$ cat src/rtl/regbank_writer.sv
// regbank_writer: in-order write-back buffer committing into an 8x16 register array with NZP update
// Ports: CLK/RESET (sync, active-high); WR_VALID/WR_READY handshake carrying DR, WR_DATA, LDCC;
//        REGISTER1/REGISTER2 select combinational SR1OUT/SR2OUT; NZP condition codes;
//        COUNT buffered entries, EMPTY when COUNT==0.
// Option: define REGBANK_WB_BYPASS_EN to let reads see the newest buffered write to the selected register.
module regbank_writer #(
    parameter int DEPTH = 4,
    parameter int AW    = 2
) (
    input  logic          CLK,
    input  logic          RESET,
    input  logic          WR_VALID,
    output logic          WR_READY,
    input  logic [2:0]    DR,
    input  logic [15:0]   WR_DATA,
    input  logic          LDCC,
    input  logic [2:0]    REGISTER1,
    input  logic [2:0]    REGISTER2,
    output logic [15:0]   SR1OUT,
    output logic [15:0]   SR2OUT,
    output logic [2:0]    NZP,
    output logic [AW:0]   COUNT,
    output logic          EMPTY
);
    logic [15:0]   r_regs [8];
    logic [2:0]    r_dr   [DEPTH];
    logic [15:0]   r_data [DEPTH];
    logic          r_ldcc [DEPTH];
    logic [AW-1:0] r_head;
    logic [AW-1:0] r_tail;
    logic [AW:0]   r_count;
    logic [2:0]    r_nzp;
    logic          w_push;
    logic          w_pop;
    logic [15:0]   w_head_data;

    assign WR_READY    = r_count != (AW+1)'(DEPTH);
    assign w_push      = WR_VALID && WR_READY;
    assign w_pop       = r_count != '0;
    assign w_head_data = r_data[r_head];
    assign COUNT       = r_count;
    assign EMPTY       = r_count == '0;
    assign NZP         = r_nzp;

    always_ff @(posedge CLK) begin
        if (RESET) begin
            for (int i = 0; i < 8; i++) r_regs[i] <= '0;
            r_head  <= '0;
            r_tail  <= '0;
            r_count <= '0;
            r_nzp   <= 3'b010;
        end else begin
            if (w_push) begin
                r_dr[r_tail]   <= DR;
                r_data[r_tail] <= WR_DATA;
                r_ldcc[r_tail] <= LDCC;
                r_tail         <= r_tail + 1'b1;
            end
            if (w_pop) begin
                r_regs[r_dr[r_head]] <= w_head_data;
                r_head               <= r_head + 1'b1;
                if (r_ldcc[r_head])
                    r_nzp <= w_head_data[15] ? 3'b100 : (w_head_data == '0) ? 3'b010 : 3'b001;
            end
            r_count <= r_count + (AW+1)'(w_push) - (AW+1)'(w_pop);
        end
    end

`ifdef REGBANK_WB_BYPASS_EN
    // Walk from head to tail so the newest matching entry overrides older ones.
    always_comb begin
        SR1OUT = r_regs[REGISTER1];
        SR2OUT = r_regs[REGISTER2];
        for (int i = 0; i < DEPTH; i++) begin
            if ((AW+1)'(i) < r_count && r_dr[r_head + AW'(i)] == REGISTER1) SR1OUT = r_data[r_head + AW'(i)];
            if ((AW+1)'(i) < r_count && r_dr[r_head + AW'(i)] == REGISTER2) SR2OUT = r_data[r_head + AW'(i)];
        end
    end
`else
    assign SR1OUT = r_regs[REGISTER1];
    assign SR2OUT = r_regs[REGISTER2];
`endif
endmodule

$ cat config.mk
export PLATFORM = ihp-sg13g2
export DESIGN_NAME = regbank_writer
export DESIGN_NICKNAME = d
export VERILOG_FILES = /design/src/rtl/regbank_writer.sv
export SDC_FILE = /design/constraint.sdc
export NUM_CORES = 1
export LEC_CHECK = 0
export ABC_AREA = 1
export BUFFER_PORTS_ARGS = -buffer_cell sg13g2_buf_2
export CELL_PAD_IN_SITES_DETAIL_PLACEMENT = 1
export CELL_PAD_IN_SITES_GLOBAL_PLACEMENT = 1
export CORE_MARGIN = 20
export CORE_UTILIZATION = 44
export DETAILED_ROUTE_END_ITERATION = 10
export PLACE_DENSITY = 0.81
export RECOVER_POWER = 100
export REMOVE_ABC_BUFFERS = 1
export SLEW_MARGIN = 30
export SYNTH_ARGS = -nofsm -noshare
export SYNTH_HDL_FRONTEND = slang
export SYNTH_SLANG_ARGS = --single-unit
$ cat constraint.sdc
create_clock -name CLK -period 1.25 [get_ports CLK]
set_clock_uncertainty 0.15 [all_clocks]
set_input_delay 0.1875 -clock CLK [delete_from_list [all_inputs] [get_ports CLK]]
set_output_delay 0.1875 -clock CLK [all_outputs]
set_load 0.01 [all_outputs]
$ cat ihp-sg13g2_excerpts/config.mk
# From ihp-sg13g2/config.mk (excerpt)
# A value set with ?= is a default, which the design's own settings replace.
export DONT_USE_CELLS += \
sg13g2_lgcp_1 \
sg13g2_sighold \
sg13g2_slgcp_1 \
sg13g2_dfrbp_2
export IO_PLACER_V ?= Metal2
export IO_PLACER_H ?= Metal3
export CORE_MARGIN ?= 17.5
export PLACE_DENSITY ?= 0.65
export MIN_ROUTING_LAYER    ?= Metal2
export MAX_ROUTING_LAYER    ?= Metal5
$ cat ihp-sg13g2_excerpts/tech.lef
# From ihp-sg13g2/lef/sg13g2_tech.lef (excerpt)
LAYER Metal1
  TYPE ROUTING ;
  DIRECTION HORIZONTAL ;
  PITCH 0.42 ;
  WIDTH 0.16 ;
END Metal1
LAYER Metal2
  TYPE ROUTING ;
  DIRECTION VERTICAL ;
  PITCH 0.48 ;
  WIDTH 0.20 ;
END Metal2
LAYER Metal3
  TYPE ROUTING ;
  DIRECTION HORIZONTAL ;
  PITCH 0.42 ;
  WIDTH 0.20 ;
END Metal3
LAYER Metal4
  TYPE ROUTING ;
  DIRECTION VERTICAL ;
  PITCH 0.48 ;
  WIDTH 0.20 ;
END Metal4
LAYER Metal5
  TYPE ROUTING ;
  DIRECTION HORIZONTAL ;
  PITCH 0.42 ;
  WIDTH 0.20 ;
END Metal5
# From ihp-sg13g2/lef/sg13g2_stdcell.lef (excerpt)
SITE CoreSite
  CLASS CORE ;
  SIZE 0.48 BY 3.78 ;
END CoreSite
$ cat ihp-sg13g2_excerpts/setRC.tcl
# From ihp-sg13g2/setRC.tcl (excerpt)
# Resistance in kohm and capacitance in pF, per um of wire. Final timing uses extracted values instead.
set_layer_rc -layer Metal2 -resistance 2.53519E-03 -capacitance 1.69121E-04
set_layer_rc -layer Metal3 -resistance 1.54329E-03 -capacitance 1.82832E-04
set_layer_rc -layer Metal4 -resistance 6.31424E-04 -capacitance 1.66454E-04
set_layer_rc -layer Metal5 -resistance 6.84051E-04 -capacitance 8.57431E-05
set_wire_rc -signal -resistance 2.07259E-03 -capacitance 1.73072E-04
set_wire_rc -clock -resistance 2.48603E-03 -capacitance 1.44812E-04
$ cat ihp-sg13g2_excerpts/cells.lib
/* Parts of the Liberty data used for synthesis and timing (excerpt, values as in the source).
   Cells: for some kinds of gate, the type with the most instances after synthesis of run 1. It also
   covers part of the worst setup path after synthesis of run 1. Delay tables are given for some
   arcs of that path. Everything else is left out. */
/* ihp-sg13g2/lib/sg13g2_stdcell_typ_1p20V_25C.lib */
library (sg13g2_stdcell_typ_1p20V_25C) {
  delay_model : table_lookup;
  capacitive_load_unit (1,pf);
  leakage_power_unit : "1pW";
  time_unit : "1ns";
  voltage_unit : "1V";
  input_threshold_pct_fall : 50;
  input_threshold_pct_rise : 50;
  nom_temperature : 25;
  nom_voltage : 1.2;
  output_threshold_pct_fall : 50;
  output_threshold_pct_rise : 50;
  slew_lower_threshold_pct_fall : 20;
  slew_lower_threshold_pct_rise : 20;
  slew_upper_threshold_pct_fall : 80;
  slew_upper_threshold_pct_rise : 80;
  operating_conditions (sg13g2_stdcell_typ_1p20V_25C) {
    process : 1;
    temperature : 25;
    voltage : 1.2;
  }
  lu_table_template (TIMING_DELAY_7x7ds1) {
    variable_1 : input_net_transition;
    variable_2 : total_output_net_capacitance;
  }
  cell (sg13g2_dfrbpq_1) {
    area : 48.9888;
    cell_leakage_power : 510.516;
    pin (Q) {
      direction : "output";
      function : "IQ";
      max_capacitance : 0.3;
    }
    pin (CLK) {
      direction : "input";
      capacitance : 0.00276968;
    }
    pin (D) {
      direction : "input";
      capacitance : 0.00141962;
    }
    pin (RESET_B) {
      direction : "input";
      capacitance : 0.00508666;
    }
    ff (IQ,IQN) {
      clear : "RESET_B'";
      clocked_on : "CLK";
      next_state : "D";
    }
  }
  cell (sg13g2_nand2_1) {
    area : 7.2576;
    cell_leakage_power : 81.2456;
    pin (Y) {
      direction : "output";
      function : "!(A*B)";
      max_capacitance : 0.3;
    }
    pin (A) {
      direction : "input";
      capacitance : 0.00288593;
    }
    pin (B) {
      direction : "input";
      capacitance : 0.00297812;
    }
  }
  cell (sg13g2_nor2_2) {
    area : 10.8864;
    pin (Y) {
      direction : "output";
      function : "!(A+B)";
      max_capacitance : 0.3;
      timing () {
        related_pin : "B";
        timing_sense : negative_unate;
        timing_type : combinational;
        cell_rise (TIMING_DELAY_7x7ds1) {
          index_1 ("0.0186, 0.0966, 0.174, 0.3294, 0.6408, 1.263, 2.5074");
          index_2 ("0.001, 0.0234, 0.039, 0.0648, 0.108, 0.18, 0.3");
          values ( \
            "0.0310609, 0.0993172, 0.144975, 0.219761, 0.344584, 0.552478, 0.899323", \
            "0.0515849, 0.133242, 0.179925, 0.255235, 0.380412, 0.588677, 0.935714", \
            "0.062146, 0.161613, 0.212425, 0.289809, 0.415365, 0.623506, 0.970105", \
            "0.0767924, 0.204997, 0.266687, 0.354271, 0.486423, 0.696637, 1.04305", \
            "0.0960221, 0.26652, 0.346924, 0.456857, 0.612191, 0.839146, 1.19266", \
            "0.121341, 0.34647, 0.454533, 0.599503, 0.797765, 1.07213, 1.46405", \
            "0.153764, 0.45101, 0.594452, 0.790402, 1.05603, 1.41106, 1.90204" \
          );
        }
      }
    }
    pin (A) {
      direction : "input";
      capacitance : 0.00580332;
    }
    pin (B) {
      direction : "input";
      capacitance : 0.00560432;
    }
  }
  cell (sg13g2_o21ai_1) {
    area : 9.072;
    cell_leakage_power : 126.64;
    pin (Y) {
      direction : "output";
      function : "!((A1+A2)*B1)";
      max_capacitance : 0.3;
      timing () {
        related_pin : "A1";
        timing_sense : negative_unate;
        timing_type : combinational;
        cell_rise (TIMING_DELAY_7x7ds1) {
          index_1 ("0.0186, 0.0966, 0.174, 0.3294, 0.6408, 1.263, 2.5074");
          index_2 ("0.001, 0.0234, 0.039, 0.0648, 0.108, 0.18, 0.3");
          values ( \
            "0.0668415, 0.223627, 0.330984, 0.508018, 0.804765, 1.29807, 2.12143", \
            "0.0953483, 0.256032, 0.363672, 0.540956, 0.837477, 1.33134, 2.15476", \
            "0.113884, 0.283765, 0.391799, 0.569293, 0.86581, 1.36012, 2.18272", \
            "0.14018, 0.334521, 0.447091, 0.626565, 0.923634, 1.41808, 2.24234", \
            "0.177062, 0.419033, 0.545726, 0.737104, 1.04045, 1.5361, 2.35958", \
            "0.230108, 0.545586, 0.69841, 0.92049, 1.25197, 1.76604, 2.59242", \
            "0.311662, 0.729801, 0.929623, 1.20332, 1.59581, 2.17108, 3.04503" \
          );
        }
      }
    }
    pin (A1) {
      direction : "input";
      capacitance : 0.00337155;
    }
    pin (A2) {
      direction : "input";
      capacitance : 0.0033406;
    }
    pin (B1) {
      direction : "input";
      capacitance : 0.00320963;
    }
  }
}
After elaboration in Yosys (flattened, before gate mapping)
Memories as Yosys holds them, arrays and structs flattened. A register that Yosys moved wholly into a read port is not among the register bits.
Index checks and enable logic that the tools add are counted.
Word-level totals
  memories kept: 4
  logic and storage cells: 38
  register bits: 10
  memory bits (writable): 208
  input bits: 29
  output and inout bits: 40
Memory list
  r_regs: words 8, bits a word 16, rd ports 2, clocked after memory_dff 0, write ports 8, RTL line 25  | logic [15:0] r_regs [8];
  r_data: words 4, bits a word 16, rd ports 1, clocked after memory_dff 1, write ports 1, RTL line 27  | logic [15:0] r_data [DEPTH];
  r_dr: words 4, bits a word 3, rd ports 1, clocked after memory_dff 1, write ports 1, RTL line 26  | logic [2:0] r_dr [DEPTH];
  r_ldcc: words 4, bits a word 1, rd ports 1, clocked after memory_dff 1, write ports 1, RTL line 28  | logic r_ldcc [DEPTH];
Cells by class
  equal/unequal tests: 1
  add/subtract/negate cells: 4
  mux-type cells: 19
  reductions and logical operators: 6
Operators by type and width (number)
  16-bit logical NOT: 1
  16-bit 2-to-1 mux: 1
  16-bit OR reduction: 1
  2-bit 2-to-1 mux: 7
  1-bit 2-to-1 mux: 9
  3-bit 2-to-1 mux: 2
  2-bit by 1-bit adder with 2-bit output, second input constant: 2
  3-bit by 1-bit adder with 3-bit output: 1
  3-bit logical NOT: 1
  3-bit != test, second input constant: 1
  3-bit nonzero test: 1
  3-bit by 1-bit subtractor with 3-bit output: 1
  2-bit AND reduction: 1
  1-bit logical AND: 1

Logic depth before layout (Yosys ltp)
Gate-level depths: netlist of run 1.
  depth in word-level cells: 6
  gate-level depth with buffers: 12
  gate-level depth less buffers: 10

Worst setup path before layout of run 1
Ideal clock, no wire load.
  kind: register to register
  start point: register with a tool-made name
  end point: memory r_regs[1][10]
  cell stages (with the launch flop): 10
  period minus slack after synthesis: 1277 ps
  arrival time: 1004 ps
  slack: -27 ps
  setup time: 122 ps
  path through: dfrbpq_1 > buf_16 > buf_16 > o21ai_1 > nand2_1 > nor2_2 > nand2_2 > nand2_2 > buf_8 > o21ai_1
RTL lines (RTL line)
  end, declared: 25

Use of the excerpt's cells after synthesis of run 1
Cells by type
  nand2_1: number 298, area of all instances 2162.8 um2
  o21ai_1: number 291, area of all instances 2640.0 um2
  dfrbpq_1: number 220, area of all instances 10777.5 um2
  nor2_2: number 4, area of all instances 43.5 um2
  other types (21): number 632, area of all instances 5569.6 um2
  total: number 1445, area of all instances 21193.4 um2

Cell delays on the worst setup path before layout of run 1
Ideal clock, no wire load.
Launch
  kind: register to register
  clock arrival at the launching flip-flop: 0.0000 ns
Arcs
  dfrbpq_1: timing arc CLK->Q, edges rise->fall, input slew 0.0000 ns, fanout 1, load capacitance 0.0168 pF, cell delay 0.1839 ns, output arrival 0.1839 ns
  buf_16: timing arc A->X, edges fall->fall, input slew 0.0597 ns, fanout 8, load capacitance 0.0563 pF, cell delay 0.0926 ns, output arrival 0.2764 ns
  buf_16: timing arc A->X, edges fall->fall, input slew 0.0277 ns, fanout 10, load capacitance 0.0363 pF, cell delay 0.0738 ns, output arrival 0.3502 ns
  o21ai_1: timing arc A1->Y, edges fall->rise, input slew 0.0231 ns, fanout 2, load capacitance 0.0093 pF, cell delay 0.1264 ns, output arrival 0.4766 ns
  nand2_1: timing arc B->Y, edges rise->fall, input slew 0.1268 ns, fanout 1, load capacitance 0.0055 pF, cell delay 0.0876 ns, output arrival 0.5642 ns
  nor2_2: timing arc B->Y, edges fall->rise, input slew 0.0609 ns, fanout 4, load capacitance 0.0227 pF, cell delay 0.1155 ns, output arrival 0.6796 ns
  nand2_2: timing arc A->Y, edges rise->fall, input slew 0.1143 ns, fanout 2, load capacitance 0.0165 pF, cell delay 0.0943 ns, output arrival 0.7739 ns
  nand2_2: timing arc A->Y, edges fall->rise, input slew 0.0751 ns, fanout 7, load capacitance 0.0299 pF, cell delay 0.0866 ns, output arrival 0.8606 ns
  buf_8: timing arc A->X, edges rise->rise, input slew 0.0779 ns, fanout 10, load capacitance 0.0353 pF, cell delay 0.0982 ns, output arrival 0.9588 ns
  o21ai_1: timing arc A2->Y, edges rise->fall, input slew 0.0334 ns, fanout 1, load capacitance 0.0014 pF, cell delay 0.0456 ns, output arrival 1.0044 ns
End of the path
  arrival time: 1.0044 ns
  required time: 0.9777 ns
  slack: -0.0266 ns

==> flow_metrics.tcl, run 1 <==
set metrics [dict create \
    grt_usage_pct 10.84 \
    fin_crit_sh_pct 120.3 \
    wl_per_cell_microns 32.34 \
    max_cap_viol_count 0 \
    critPathCaptureType "register" \
    power_leakage_nw 1089 \
    num_antenna_cells 0 \
    drive_gt1_share_pct 25.77 \
    finalWorstSetupSlack_ns -0.2538 \
    finalHoldViolations 0 \
    worst_ir_drop_vdd_v 0.01938 \
    clock-sinks 220 \
    start_util_pct 44.94 \
    clk_path_buf_depth 3 \
    synth_top_cell_by_area "dfrbpq_1" \
    grt_pass1_wl_mm 86.62 \
    drc 0 \
    drt_iter0_markers 867 \
    hold_path_end "COUNT[1]$_SDFF_PP0_" \
    grt_antenna_before_repair 0 \
    setup_viol 229 \
    synth_top_cell_area_share_pct 50.85 \
    hold_path_class "input pin to register" \
    rows 57 \
    synth_area_leaders "dfrbpq_1 51%, o21ai_1 12%, nand2_1 10%, a21oi_1 5.4%, nand3_1 4.3%" \
    hold_slack_ns 0.06569 \
    period_minus_slack_ns 1.504 \
    dr.pass1.iters 5 \
    worstReg2RegEnd "r_regs[5][2]$_SDFFCE_PN0P_" \
    rsz0062_at_grt "yes" \
    synth-seq-cells 220 \
    rrSetupSlack_ns -0.25 \
    min_path_cells 3 \
    grt_overflow 0 \
    ctsHtreeMaxLevel 2 \
    clock_latency_ns 0.31 \
    yosys_warnings 1 \
    coreArea_sq_mm 0.04716 \
    syn_to_final_growth_pct 40.93 \
    p_per_area_mw_per_mm2 658.4 \
    relSlewSlack_pct 91.87 \
    fmax_mhz 665.0 \
    cp_data_arrival_time_ns 1.50 \
    first_global_vias 12050 \
    syn_avg_cell_area_sq_um 14.67 \
    layout.cells.non_filler 2022 \
    synth-seq-area-share_pct 50.85 \
    drv_fanout 0 \
    tritoncts "built" \
    grt_max_degree 9 \
    die_y_microns 259.5 \
    syn_area_sq_mm 0.02120 \
    ys_types 25 \
    final.fill_count 3100 \
    via_count 12660 \
    path_clk_slew_ns 0.03 \
    outcome "finished with violations" \
    ant_nets 0 \
    hpwlAfterDp_mm 41.23 \
    power.total_mw 19.67 \
    mostFrequentLayoutCells "291 x o21ai_1, 230 x nand2_1, 220 x tiehi" \
    via_per_inst 6.263 \
    r2r.worst_path.cells 11 \
    final_common_cell "o21ai_1" \
    ios 69 \
    n_tap_cell 0 \
    place_inst 1890 \
    crit_type "register to register" \
    wirelength_mm 65.40 \
    die_x_microns 259.5 \
    syn_inst 1445 \
    slew_violations 0 \
    tightest_slew_ns 0.2037 \
    synth_ff_type "dfrbpq_1" \
    cts_root_buf "buf_8" \
    worstHoldStart "RESET" \
    crit_path_start_kind "register" \
    gp_congestion 0.5069 \
    cts_buffers 33 \
    path_max_fanout 8 \
    layout.nets 2052 \
    cp.required_ns 1.25 \
    violations "negative setup slack" \
    io_buffers 68 \
    fp.dieArea_sq_mm 0.06733 \
]
## kinds of logic (layout without fill, tap and decap cells)
logic type	after synthesis	count (layout)	share of synthesized area [%]
compound gates	482	482	21.21
buf+inv	235	593	8.835
flops	220	220	50.85
other cells	1	220	0.03424
simple gates	507	507	19.07
## worst max-delay path by stage
| stage | start | end | cells after the start |
|---|---|---|---|
| 3_5_place_dp | REGISTER2[2] | SR2OUT[15] | 9 |
| 5_1_grt | register | r_regs[7][2]$_SDFFCE_PN0P_ | 11 |
| 6_report | register | r_regs[5][2]$_SDFFCE_PN0P_ | 11 |
| 4_1_cts | register | r_regs[3][6]$_SDFFCE_PN0P_ | 10 |
| 3_3_place_gp | register | r_regs[5][7]$_SDFFCE_PN0P_ | 8 |
| 2_1_floorplan | COUNT[0]$_SDFF_PP0_ | r_data[0][0]$_DFFE_PP_ | 6 |
## per-layer routing
layer / share of wire (%) / wire length (microns) / vias up / GRT usage (%)
Metal5: 0.032 / 21 / - / 0
Metal4: 7.7 / 5028 / 4 / 0.3766
Metal3: 39 / 25360 / 604 / 15.95
Metal2: 53 / 34980 / 6098 / 28.44
Metal1: - / - / 5958 / -
## synthesized netlist by cell type, types with 2 or more instances
library cell / number
buf_4: 21
nand3_1: 100
nand2_2: 19
nor2_1: 37
inv_4: 4
a21oi_1: 125
buf_8: 6
a22oi_1: 64
dfrbpq_1: 220
o21ai_1: 291
nor2b_1: 10
buf_16: 2
inv_1: 118
buf_1: 63
nand2_1: 298
nor2_2: 4
buf_2: 16
nor3_1: 4
nand2b_1: 34
inv_2: 4
## cell type report
class	instances	area, sq um	area share [%]
flip-flops and latches	220	10840	36.27
tie cells	220	1597	5.345
inverters	127	858.2	2.873
clock inverters	1	10.89	0.03644
repair buffers	432	6236	20.88
multi-input cells	989	8947	29.95
clock buffers	33	1388	4.647
## registers in the layout, indices dropped and copies added, names as in the netlist, named ones only
signal  cells
r_regs    128
r_tail      2
r_dr       12
r_ldcc      4
NZP         3
COUNT       3
r_head      2
r_data     64
## metrics by stage
step	setup TNS, ns	area, sq um	util, %	worst slack, ns
global placement	-16.03	25380	53.82	-0.1666
finish	-28.37	29870	63.34	-0.2538
detailed placement	-26.21	25390	53.84	-0.2992
global route	-49.39	29870	63.34	-0.3374
floorplan	-97.62	21650	-	-0.5927
CTS	-13.47	28650	60.75	-0.1492
## power by group
group	switching [mW]	internal, mW	total (mW)
combinational	1.83	1.28	3.10
sequential	0.341	10.6	10.9
clock	2.13	3.54	5.67
total	4.30	15.4	19.7
## timing repair
| action | 4_1_cts | 5_1_grt |
|---|---|---|
| hold endpoints to repair | 80 | 0 |
| setup endpoints to repair | 190 | 221 |
| gates resized for setup | 197 | 147 |
| pin swaps | 93 | 104 |
| setup buffers | 52 | 30 |
| hold buffers | 21 | 0 |
## worst max-delay path, stage by stage, from the launching register on
cell      delay (ns)
dfrbpq_2        0.20
buf_8           0.10
inv_8           0.05
nand2_2         0.04
nand3_1         0.05
nand2_2         0.09
buf_2           0.11
nor2_2          0.09
nand2_2         0.10
buf_8           0.12
buf_8           0.08
o21ai_1         0.15
(Power assumes the default switching activity.)
==> run 2: changes to the inputs <==
--- a/constraint.sdc
+++ b/constraint.sdc
@@ -4,2 +4,2 @@
 set_output_delay 0.1875 -clock CLK [all_outputs]
-set_load 0.01 [all_outputs]
+set_load 0.02 [all_outputs]
==> run 2 against run 1 <==
Sequential share of layout area down 0.75 points. Via count increased by 3.9%. Largest cell class unchanged. First-iteration DRC count up 25%. Critical path depth up 2. Global-route usage increased by 1.1 points. Critical path type unchanged. Fmax shrank 4.0%. Design area rose by 2.3%. Sequential cell count stayed put. Routed wire length grew 6.1%. The run still ends with negative setup slack unresolved.
==> flow_metrics.tcl, run 2 (same netlist as run 1, synthesis figures left out) <==
set metrics [dict create \
    coreArea_sq_mm 0.04716 \
    crit_path_start_kind "register" \
    drive_gt1_share_pct 28.78 \
    drc 0 \
    grt_pass1_wl_mm 94.77 \
    via_count 13160 \
    path_cells "buf_8 > buf_1 > buf_8 > buf_4 > nand2_1 > nand3_1 > inv_1 > nor2_2 > nor2_2 > nand2_2 > nor2_2 > nand3_1 > nand2_1" \
    rsz0062_at_grt "yes" \
    violations "negative setup slack" \
    drv_fanout 0 \
    internal_power_mw 15.45 \
    dp_slack_ns -0.2616 \
    grt_overflow 0 \
    wl_metal4_mm 6.006 \
    setup_viol 164 \
    ios 69 \
    largest_registers "r_regs: 128 flops, r_data: 64 flops, r_dr: 12 flops" \
    cp_top_family "simple AND/OR/NAND/NOR gates" \
    cts_buffers 33 \
    cpPeakStageDelay_ns 0.19 \
    tritoncts "built" \
    die_y_microns 259.5 \
    gp_congestion 0.5092 \
    grt_antenna_before_repair 0 \
    fp.dieArea_sq_mm 0.06733 \
    critPathCaptureType "register" \
    finalHoldViolations 0 \
    outcome "finished with violations" \
    largest_register_ffs 128 \
    relSlewSlack_pct 91.00 \
    final_common_cell "o21ai_1" \
    p_per_area_mw_per_mm2 654.0 \
    first_global_vias 12710 \
    cp.required_ns 1.29 \
    num_antenna_cells 0 \
    path_clk_slew_ns 0.03 \
    dr.pass1.iters 5 \
    netSwitchingFraction_pct 22.69 \
    drt_iter0_markers 1081 \
    final_core_util_pct 64.79 \
    hold_path_class "input pin to register" \
    die_x_microns 259.5 \
    p_clk_share_pct 28.7 \
    clk_path_buf_depth 3 \
    crit_type "register to register" \
    clock_latency_ns 0.30 \
    ant_nets 0 \
    multi_input_area_sq_mm 0.009161 \
    wl_metal3_mm 26.55 \
    via_per_inst 6.420 \
    tightest_slew_ns 0.2257 \
    grt_usage_pct 11.93 \
    io_buffers 68 \
    power_leakage_nw 1060 \
    path_common_cell "nor2_2" \
    max_cap_viol_count 0 \
    combPwrFrac_pct 16.6 \
    wirelength_mm 69.37 \
    cp_data_arrival_time_ns 1.60 \
    switching_power_mw 4.535 \
    ctsHtreeMaxLevel 2 \
    cts_root_buf "buf_8" \
    grt_max_degree 9 \
    worst_ir_drop_vdd_v 0.01811 \
    start_util_pct 44.94 \
    clock-sinks 220 \
    wl_per_cell_microns 33.84 \
    mostFrequentLayoutCells "291 x o21ai_1, 220 x tiehi, 206 x nand2_1" \
    finalWorstSetupSlack_ns -0.3170 \
    fin_crit_sh_pct 125.4 \
    fmax_mhz 638.2 \
    worstHoldStart "WR_DATA[2]" \
    crit_buf_inv 5 \
    period_minus_slack_ns 1.567 \
    path_max_fanout 8 \
    rows 57 \
    syn_to_final_growth_pct 44.14 \
    seq_power_share_pct 54.6 \
    metal2_length_mm 36.77 \
    slew_violations 0 \
    layout.nets 2080 \
    hpwlAfterDp_mm 41.91 \
    crit_slowest_cell "dfrbpq_2" \
    final.fill_count 3045 \
    largest-register "r_regs" \
    seq_area_sq_mm 0.01085 \
    n_tap_cell 0 \
]
-- run 2: cell count changes in the layout (fill, tap and decap cells not counted), sizes merged --
cell	previous run	this run
dlygate4sd3	21	20
buf	444	473
-- run 2: layout make-up --
class | instances | share of cell area [%]
multi-input cells | 989 | 29.98
inverters | 127 | 2.862
clock inverters | 1 | 0.03563
clock buffers | 33 | 4.543
tie cells | 220 | 5.226
repair buffers | 460 | 21.83
flip-flops and latches | 220 | 35.52
-- run 2: path summary, 6_finish.rpt --
| check | end | slack, ns | cells past startpoint |
|---|---|---|---|
| max | NZP[1]$_SDFFE_PP1P_ | -0.32 | 13 |
| min | r_data[1][2]$_DFFE_PP_ | 0.04 | 3 |
| max reg2reg | NZP[1]$_SDFFE_PP1P_ | -0.32 | 13 |
| min reg2reg | r_data[3][7]$_DFFE_PP_ | 0.14 | 2 |
-- run 2: what timing repair did --
action	4_1_cts	5_1_grt
endpoints found under the hold margin	70	0
hold buffers	20	0
setup buffers	62	42
resized for setup	226	182
pin swaps	97	127
setup endpoints to repair	178	200
-- run 2: worst register-to-register path: stages, from the launching register on --
cell,delay (ns)
dfrbpq_2,0.19
buf_8,0.09
buf_1,0.08
buf_8,0.09
buf_4,0.08
nand2_1,0.05
nand3_1,0.16
inv_1,0.11
nor2_2,0.07
nor2_2,0.09
nand2_2,0.09
nor2_2,0.05
nand3_1,0.08
nand2_1,0.05
-- run 2: metrics by stage --
| step | area (sq um) | std cells | TNS, ns | hold slack [ns] | power (mW) |
|---|---|---|---|---|---|
| finish | 30550 | 2050 | -26.20 | 0.03742 | 19.98 |
| global route | 30550 | 2050 | -37.95 | 0.03988 | 20.50 |
| CTS | 29230 | 2012 | -15.09 | 0.004641 | 19.37 |
| detailed placement | 25730 | 1897 | -25.59 | 0.1327 | 13.43 |
| global placement | 25720 | 1896 | -12.66 | 0.1266 | 13.30 |
| floorplan | 21650 | 1556 | -104.82 | 0.09022 | 12.03 |
-- run 2: per-layer routing --
metal / global-route usage (%) / part of all wire [%]
Metal3: 16.79 / 38
Metal2: 31.66 / 53
Metal5: 0 / 0.050
Metal4: 1.040 / 8.7
-- run 2: power by group through the flow --
stage | Sequential [mW] | Clock (mW) | Combinational [mW]
CTS | 10.9 | 5.64 | 2.85
floorplan | 10.8 | 0 | 1.22
global route | 11.0 | 5.96 | 3.56
detailed placement | 10.9 | 0 | 2.49
global placement | 10.9 | 0 | 2.39
finish | 10.9 | 5.74 | 3.32
==> run 3: changes to the inputs <==
- CORE_UTILIZATION: 44 -> 48
- PLACE_DENSITY: 0.81 -> 0.84
- clock period: 1.25 -> 1.5 ns (I/O delays scaled with it)
==> run 3 against run 2 <==
The flow now finishes without violations. Power fell by 21%. Die area fell by 7.1%. Via count fell by 14%. Worst setup slack improved by 0.35 ns. Sequential power fell by 17%. Register-to-register slack improved by 0.35 ns. Combinational power fell by 40%. First-iteration DRC count fell by 48%. Design area fell by 14%. Clock power fell by 19%. Utilization fell by 3.1 points. Critical endpoint is now r_regs[1][11]$_SDFFCE_PN0P_. Highest routed layer unchanged.
==> flow_metrics.tcl, run 3 (same netlist as run 1, synthesis figures left out) <==
set metrics [dict create \
    num_antenna_cells 0 \
    fin_crit_sh_pct 98.12 \
    drt_iter0_markers 559 \
    routed.top_layer "Metal5" \
    die_y_microns 250.1 \
    hold_slack_ns 0.01428 \
    largest_register_ffs 128 \
    n_tap_cell 0 \
    grt_overflow 0 \
    hold_path_class "input pin to register" \
    crit_path_start_kind "register" \
    period_minus_slack_ns 1.472 \
    ctsHtreeMaxLevel 2 \
    wirelength_mm 52.92 \
    clock_latency_ns 0.30 \
    tritoncts "built" \
    grt_max_degree 9 \
    max_cap_viol_count 0 \
    largest_registers "r_regs: 128 flops, r_data: 64 flops, r_dr: 12 flops" \
    cp_data_arrival_time_ns 1.50 \
    coreArea_sq_mm 0.04282 \
    wl_metal4_mm 1.629 \
    drive_gt1_share_pct 13.21 \
    start_util_pct 49.50 \
    final_common_cell "nand2_1" \
    cp.required_ns 1.53 \
    clk_path_buf_depth 3 \
    relSlewSlack_pct 90.96 \
    largest-register "r_regs" \
    final_core_util_pct 61.65 \
    cts_root_buf "buf_8" \
    tightest_slew_ns 0.2267 \
    worstHoldStart "WR_DATA[11]" \
    crit_type "register to register" \
    setup_viol 0 \
    finalInstanceArea_sq_mm 0.02640 \
    die_x_microns 250.1 \
    outcome "completed" \
    dr.pass1.iters 5 \
    hpwlAfterDp_mm 40.25 \
    via_per_inst 5.931 \
    finalWorstSetupSlack_ns 0.02822 \
    power_leakage_nw 964.1 \
    clock-sinks 220 \
    rsz0062_at_grt "yes" \
    via_count 11360 \
    finalHoldViolations 0 \
    metal2_length_mm 29.38 \
    grt_antenna_before_repair 0 \
    p_per_area_mw_per_mm2 595.0 \
    power.total_mw 15.71 \
    mostFrequentLayoutCells "293 x nand2_1, 291 x o21ai_1, 220 x tiehi" \
    rows 54 \
    wl_metal3_mm 21.91 \
    fp.dieArea_sq_mm 0.06257 \
    tns_ns 0 \
    placed_area_sq_mm 0.02445 \
    slew_violations 0 \
    first_global_vias 11420 \
    gp_congestion 0.4841 \
    cts_buffers 33 \
    grt_usage_pct 10.90 \
    grt_pass1_wl_mm 80.13 \
    wl_per_cell_microns 27.64 \
    critPathCaptureType "register" \
    io_buffers 68 \
    path_clk_slew_ns 0.03 \
    worst_ir_drop_vdd_v 0.01441 \
    ant_nets 0 \
    path_max_fanout 7 \
    drc 0 \
    syn_to_final_growth_pct 24.54 \
    drv_fanout 0 \
    place_inst 1853 \
    dp_slack_ns -0.03943 \
    layout.cells.non_filler 1915 \
    ios 69 \
    fmax_mhz 679.4 \
    layout.nets 1945 \
]
run 3: repair_timing:
| item | 4_1_cts | 5_1_grt |
|---|---|---|
| endpoints found under the hold margin | 24 | 0 |
| setup endpoints to repair | 27 | 147 |
| pin swaps | 1 | 13 |
| gates cloned | 0 | 0 |
| gates resized for setup | 10 | 50 |
| setup buffers | 2 | 16 |
| hold buffers | 10 | 0 |
run 3: final cells by class:
type | instances | area (sq um)
Clock inverter | 1 | 10.89
Timing Repair Buffer | 325 | 3290
Inverter | 127 | 745.7
Tie cell | 220 | 1597
Sequential cell | 220 | 10780
Clock buffer | 33 | 1388
Multi-Input combinational cell | 989 | 8586
Fill cell | 2980 | 16420
run 3: per-layer routing:
metal,vias to the layer above,global-route usage [%]
Metal5,-,0
Metal4,2,0
Metal3,273,16.32
Metal1,5761,-
Metal2,5321,28.60
run 3: final timing paths:
path	to	slack, ns	cells past startpoint
worst min-delay path	r_data[1][11]$_DFFE_PP_	0.01	3
worst max register to register	r_regs[1][11]$_SDFFCE_PN0P_	0.03	10
worst min register to register	r_data[2][7]$_DFFE_PP_	0.14	2
worst max-delay path	r_regs[1][11]$_SDFFCE_PN0P_	0.03	10
run 3: where the power goes:
part / switching [mW] / total (mW) / internal (mW)
Sequential: 0.255 / 9.04 / 8.79
Clock: 1.72 / 4.66 / 2.95
Combinational: 1.30 / 2.00 / 0.705
Total: 3.27 / 15.7 / 12.4
run 3: critical path, cell delays in order, from the launching register on:
cell	delay (ns)
dfrbpq_2	0.21
buf_8	0.09
a21oi_1	0.07
o21ai_1	0.09
nand2_1	0.13
nor2_2	0.17
nand2_2	0.14
inv_4	0.08
buf_8	0.11
nand2_1	0.06
o21ai_1	0.04
